$ cat src/rtl/load_store_unit_pkg.sv
// Shared definitions for the load/store unit: funct3 codes, FSM state encodings
// and the funct3 legality check.
package load_store_unit_pkg;

  localparam logic [2:0] LSU_B  = 3'b000;
  localparam logic [2:0] LSU_H  = 3'b001;
  localparam logic [2:0] LSU_W  = 3'b010;
  localparam logic [2:0] LSU_BU = 3'b100;
  localparam logic [2:0] LSU_HU = 3'b101;

  localparam logic [2:0] LSU_IDLE   = 3'd0;
  localparam logic [2:0] LSU_LOAD   = 3'd1;
  localparam logic [2:0] LSU_RMW_RD = 3'd2;
  localparam logic [2:0] LSU_WRITE  = 3'd3;
  localparam logic [2:0] LSU_RESP   = 3'd4;
  localparam logic [2:0] LSU_ERR    = 3'd5;

  // funct3[1:0] gives the access size
  localparam logic [1:0] SZ_BYTE = 2'b00;
  localparam logic [1:0] SZ_HALF = 2'b01;
  localparam logic [1:0] SZ_WORD = 2'b10;

  function automatic logic bad_funct3(input logic is_store, input logic [2:0] f3);
    return (f3 == 3'b011) || (f3 == 3'b110) || (f3 == 3'b111) || (is_store && f3[2]);
  endfunction

endpackage

$ cat src/rtl/load_store_unit_align.sv
// lsu_align: big-endian lane extraction with sign/zero extension for loads, and
// byte/half lane merge into the read word for SB/SH read-modify-write.
module lsu_align
  import load_store_unit_pkg::*;
(
  input  logic [31:0] word,
  input  logic [1:0]  offset,
  input  logic [2:0]  funct3,
  input  logic [15:0] wdata,
  output logic [31:0] load_ext,
  output logic [31:0] store_merged
);

  function automatic logic [31:0] ext8(input logic [7:0] b, input logic zext);
    return zext ? {24'd0, b} : {{24{b[7]}}, b};
  endfunction

  function automatic logic [31:0] ext16(input logic [15:0] h, input logic zext);
    return zext ? {16'd0, h} : {{16{h[15]}}, h};
  endfunction

  logic [7:0]  byte_lane;
  logic [15:0] half_lane;

  always_comb begin
    case (offset)
      2'd0:    byte_lane = word[31:24];
      2'd1:    byte_lane = word[23:16];
      2'd2:    byte_lane = word[15:8];
      default: byte_lane = word[7:0];
    endcase
    half_lane = offset[1] ? word[15:0] : word[31:16];

    case (funct3[1:0])
      SZ_BYTE: load_ext = ext8(byte_lane, funct3[2]);
      SZ_HALF: load_ext = ext16(half_lane, funct3[2]);
      default: load_ext = word;
    endcase

    // Untouched lanes keep the value just read from memory
    store_merged = word;
    case (funct3[1:0])
      SZ_BYTE: begin
        case (offset)
          2'd0:    store_merged[31:24] = wdata[7:0];
          2'd1:    store_merged[23:16] = wdata[7:0];
          2'd2:    store_merged[15:8]  = wdata[7:0];
          default: store_merged[7:0]   = wdata[7:0];
        endcase
      end
      SZ_HALF: begin
        if (offset[1]) store_merged[15:0]  = wdata;
        else           store_merged[31:16] = wdata;
      end
      default: ;
    endcase
  end

endmodule

$ cat src/rtl/load_store_unit.sv
// RV32I load/store stage in front of a word-addressed big-endian MemoryUnit.
// Define LSU_MISALIGN_TRAP_EN to reject misaligned H/W accesses instead of aligning them down.
module load_store_unit
  import load_store_unit_pkg::*;
#(
  parameter int ADDR_W = 32,
  parameter int DATA_W = 32
) (
  input  logic              clk,
  input  logic              rst_n,
  input  logic              req_valid,
  output logic              req_ready,
  input  logic              req_write,
  input  logic [2:0]        req_funct3,
  input  logic [ADDR_W-1:0] req_addr,
  input  logic [DATA_W-1:0] req_wdata,
  output logic              resp_valid,
  output logic [DATA_W-1:0] resp_rdata,
  output logic              resp_err,
  output logic [ADDR_W-1:0] mem_address,
  output logic [DATA_W-1:0] mem_data_in,
  output logic              mem_write,
  input  logic [DATA_W-1:0] mem_data_out
);

  logic [2:0]        state_q, state_d;
  logic [ADDR_W-1:0] addr_q, eff_addr;
  logic [2:0]        funct3_q;
  logic [15:0]       wdata_q;
  logic [DATA_W-1:0] wword_q, rdata_q;
  logic [DATA_W-1:0] load_ext, store_merged;
  logic              req_bad, accept;

  assign accept = req_valid && req_ready;

  always_comb begin
    eff_addr = req_addr;
`ifdef LSU_MISALIGN_TRAP_EN
    req_bad = bad_funct3(req_write, req_funct3) ||
              ((req_funct3[1:0] == SZ_HALF) && req_addr[0]) ||
              ((req_funct3[1:0] == SZ_WORD) && (req_addr[1:0] != 2'b00));
`else
    req_bad = bad_funct3(req_write, req_funct3);
    if (req_funct3[1:0] == SZ_HALF) eff_addr[0]   = 1'b0;
    if (req_funct3[1:0] == SZ_WORD) eff_addr[1:0] = 2'b00;
`endif
  end

  always_comb begin
    state_d = state_q;
    case (state_q)
      LSU_IDLE: begin
        if (accept) begin
          if (req_bad)                          state_d = LSU_ERR;
          else if (!req_write)                  state_d = LSU_LOAD;
          else if (req_funct3[1:0] == SZ_WORD)  state_d = LSU_WRITE;
          else                                  state_d = LSU_RMW_RD;
        end
      end
      LSU_LOAD:   state_d = LSU_RESP;
      LSU_RMW_RD: state_d = LSU_WRITE;
      LSU_WRITE:  state_d = LSU_RESP;
      default:    state_d = LSU_IDLE;
    endcase
  end

  always_ff @(posedge clk) begin
    if (!rst_n) begin
      state_q  <= LSU_IDLE;
      addr_q   <= '0;
      funct3_q <= '0;
      wdata_q  <= '0;
      wword_q  <= '0;
      rdata_q  <= '0;
    end else begin
      state_q <= state_d;
      if (accept) begin
        addr_q   <= eff_addr;
        funct3_q <= req_funct3;
        wdata_q  <= req_wdata[15:0];
        // SW needs no read, so its write word is ready at accept
        if (req_write && !req_bad && (req_funct3[1:0] == SZ_WORD)) wword_q <= req_wdata;
      end
      if (state_q == LSU_LOAD)   rdata_q <= load_ext;
      if (state_q == LSU_RMW_RD) wword_q <= store_merged;
    end
  end

  lsu_align u_align (
    .word         (mem_data_out),
    .offset       (addr_q[1:0]),
    .funct3       (funct3_q),
    .wdata        (wdata_q),
    .load_ext     (load_ext),
    .store_merged (store_merged)
  );

  // Outputs gated by rst_n so a reset cycle never leaks a response or a write
  assign req_ready   = (state_q == LSU_IDLE) && rst_n;
  assign resp_valid  = ((state_q == LSU_RESP) || (state_q == LSU_ERR)) && rst_n;
  assign resp_err    = (state_q == LSU_ERR) && rst_n;
  assign mem_write   = (state_q == LSU_WRITE) && rst_n;
  assign mem_address = (state_q == LSU_IDLE) ? {req_addr[ADDR_W-1:2], 2'b00}
                                             : {addr_q[ADDR_W-1:2], 2'b00};
  assign mem_data_in = wword_q;
  assign resp_rdata  = rdata_q;

endmodule

$ cat config.mk
export PLATFORM = ihp-sg13g2
export DESIGN_NAME = load_store_unit
export DESIGN_NICKNAME = d
export VERILOG_FILES = /design/src/rtl/load_store_unit_pkg.sv /design/src/rtl/load_store_unit_align.sv /design/src/rtl/load_store_unit.sv
export SDC_FILE = /design/constraint.sdc
export NUM_CORES = 1
export LEC_CHECK = 0
export BUFFER_PORTS_ARGS = -buffer_cell sg13g2_buf_2
export CORE_ASPECT_RATIO = 1.75
export CORE_MARGIN = 24
export CORE_UTILIZATION = 35
export CTS_CLUSTER_DIAMETER = 30
export CTS_CLUSTER_SIZE = 8
export DETAILED_ROUTE_END_ITERATION = 10
export GPL_ROUTABILITY_DRIVEN = 0
export GPL_TIMING_DRIVEN = 1
export PLACE_DENSITY = 0.62
export SYNTH_ARGS = -nofsm -noshare
export SYNTH_HDL_FRONTEND = slang
export SYNTH_SLANG_ARGS = --single-unit
$ cat constraint.sdc
create_clock -name clk -period 2 [get_ports clk]
set_input_delay 0.3 -clock clk [delete_from_list [all_inputs] [get_ports clk]]
set_output_delay 0.3 -clock clk [all_outputs]
set_load 0.02 [all_outputs]
==> qor.yml <==
timing.final.crit_period_ns: 1.81
diodes: 0
design.die.area_um2: 57800
cts.repair.resized: 0
drc: 0
post-dp-hpwl_um: 28900
timing.slew.headroom: 0.863
area_delta_synth_final_pct: 32.8
post_synth_instance_area_um2: 12800
rsz0062_at_grt: "no"
clk_root_buffer_cell: "buf_8"
placementRows: 66
cts-root-to-sink-buffers: 3
max_clock_freq_mhz: 553
hold_path_class: "in2reg"
critPathRequiredTime_ns: 1.70
drt_iter0_drc: 491
grt_most_used_layer: "Metal2"
die_y_um: 301
initial_antenna_violation_count: 0
max_cap_violations: 0
post_cts_setup_buffers: 0
grt_first_pass_wirelength_um: 51900
first_global_vias: 7042
yosysSeqAreaShare: 0.453
outcome: "complete, but fails checks"
via_count: 6835
number_of_hold_violations_in_the_final_report: 0
floorplan.tapcells: 0
portion_of_the_clock_cycle_consumed_by_the_worst_path_in_the_final_layout: 0.905
final-max-slew-violation-count: 0
postSynthCellCount: 796
p_int_mw: 6.18
grtUsagemetal4: 0.00185
ports: 203
gr-total-overflow: 0
max_clock_skew_ns: 0.0103
critPathArrivalTime_ns: 1.51
clk_pin_slew_ns: 0.02
largest_net_degree_at_the_start_of_global_routing: 17
timing.critical_path.from_type: "flip-flop"
max_slew.worst_pin.slew_ns: 0.343
portBuffers: 200
routed_wl_um: 35200
groute.layer.metal2.usage: 0.209
min_delay_path_depth: 3
layout.nets: 1284
setup.worst_path.class: "reg2out"
synth.lib_cells_used.distinct: 30
synth_area_leaders: "dfrbpq_1, mux2_1, o21ai_1"
floorplan.core_area_um2: 35900
post-place-ws_ns: 0.392
violations_in_the_final_reports: "max-fanout violations"
tritoncts: "built"
pins_over_their_fanout_limit: 1
fin_worst_hold_slack_ns: 0.110
critPathCaptureType: "output pin"
synth_largest_type_area_fraction: 0.453
yosysWarnings: 1
ff2ff_path_depth: 7
powerDensity_nw_per_um2: 458
clkPwrFrac: 0.432
drt.antenna.violating_nets: 0
synth_top_cell_by_area: "dfrbpq_1"
share_comb_of_total_power: 0.119
globalRoutemetal3Util: 0.124
irDropWorstVdd_v: 0.00920
synth_ff_type: "dfrbpq_1"
cts_sinks: 118
drt-pass1-iter-count: 5
cts.htree.levels: 5
die_x_um: 192
fin_setup_tns_ns: 0
drt-vias-per-instance: 5.75
post_cts_hold_buffer_count: 0
switchingPower_mw: 1.58
insertion_delay_ns: 0.37
start_util: 0.355
p_leak_nw: 1270
post_synth.cell_area_avg_um2: 16.0
swShare: 0.203
tritoncts.num_buffers: 49
synth_seq_cells: 118
post_drt_wl_per_cell_um: 29.6
seq_power_share: 0.449
post-route-worst-setup-slack_ns: 0.191
finalSetupViolations: 0
proportion_of_layout_cells_with_a_drive_suffix_above_1: 0.216
timing.critical_path.fanout_max: 8
track_usage: 0.0816
[sequential cells by signal, indices dropped and copies added (netlist names)]
register	cells
wdata_q	16
resp_rdata	32
mem_data_in	32
state_q	3
funct3_q	3
addr_q	32
[cell usage after synthesis (2+ instances only)]
cell / n
a221oi_1: 50
buf_1: 47
or2_1: 3
or3_1: 7
a21oi_2: 2
buf_4: 3
nor2_1: 13
nor2_2: 2
and2_1: 13
o21ai_1: 83
inv_1: 84
buf_2: 24
nand3_1: 50
nand2_1: 41
a22oi_1: 9
nand2b_1: 17
nor2b_1: 4
dfrbpq_1: 118
nor3_1: 40
buf_8: 3
nand3b_1: 17
a21oi_1: 53
a21o_1: 33
mux2_1: 73
buf_16: 2
[stage by stage]
step / area (um2) / power, mW / std cells / utilization
2_1_floorplan: 13600 / 4.07 / 914 / -
3_3_place_gp: 15400 / 4.42 / 1130 / 0.428
3_5_place_dp: 15400 / 4.43 / 1130 / 0.428
4_1_cts: 16900 / 7.79 / 1189 / 0.471
5_1_grt: 16900 / 8.02 / 1189 / 0.471
6_report: 16900 / 7.76 / 1189 / 0.471
[layer usage]
layer   vias up  routed length, um
Metal1     3559                  -
Metal2     3104              18500
Metal3      169              15500
Metal4        3               1240
Metal5        -                 36
[power groups by stage]
stage	clock network (mW)	registers [mW]	logic, mW
2_1_floorplan	0	3.52	0.544
3_3_place_gp	0	3.51	0.913
3_5_place_dp	0	3.51	0.920
4_1_cts	3.38	3.49	0.925
5_1_grt	3.50	3.50	1.02
6_report	3.35	3.49	0.924
[cells in the final DEF, fill, tap and decap left out]
cell type | Yosys | layout
dfrbpq_1 | 118 | 118
nor2_2 | 2 | 2
nor3_1 | 40 | 40
buf_4 | 3 | 3
and2_1 | 13 | 13
nand2_1 | 41 | 41
a221oi_1 | 50 | 50
nor2b_1 | 4 | 4
a21oi_2 | 2 | 2
inv_1 | 84 | 94
nand3b_1 | 17 | 17
a22oi_1 | 9 | 9
a21oi_1 | 53 | 53
or4_1 | 1 | 1
o21ai_1 | 83 | 83
buf_2 | 24 | 201
mux2_1 | 73 | 73
or3_1 | 7 | 7
or2_1 | 3 | 3
buf_16 | 2 | 16
nor2_1 | 13 | 13
buf_1 | 47 | 91
and3_1 | 1 | 1
nand3_1 | 50 | 50
nand2b_1 | 17 | 17
tielo | 1 | 2
a21o_1 | 33 | 33
tiehi | 1 | 118
buf_8 | 3 | 33
nand4_1 | 1 | 1
[layout make-up]
cell class	instances	area (um2)
clock buffers	49	1500
clock inverters	10	54.4
fillers	2213	19000
inverters	84	457
multi-input cells	513	5740
flip-flops and latches	118	5780
tie cells	120	871
repair buffers	295	2530
[kinds of logic (layout without fill, tap and decap cells)]
logic type             after synthesis  count (layout)  synth area share
AO/OA/AOI/OAI                      230             230             0.196
AND/OR/NAND/NOR                    210             210             0.150
buffers and inverters              163             438            0.0957
flip-flops                         118             118             0.453
multiplexers                        73              73             0.104
other                                2             120           0.00114
[worst max-delay path, stage by stage (launching register included)]
cell	delay [ns]
dfrbpq_1	0.21
or2_1	0.16
nor2_1	0.08
buf_2	0.15
buf_1	0.23
mux2_1	0.21
buf_2	0.10
[final timing paths]
| path | end | startpoint | slack (ns) |
|---|---|---|---|
| setup reg to reg | resp_rdata[0]$_SDFFE_PN0P_ | addr_q[1]$_SDFFE_PN0P_ | 0.53 |
| hold reg to reg | addr_q[15]$_SDFFE_PN0P_ | addr_q[15]$_SDFFE_PN0P_ | 0.28 |
| setup / recovery | mem_address[28] | state_q[2]$_SDFFE_PN0P_ | 0.19 |
| hold / removal | addr_q[4]$_SDFFE_PN0P_ | req_addr[4] | 0.11 |
Note: power is estimated with default switching activity, not from simulation.
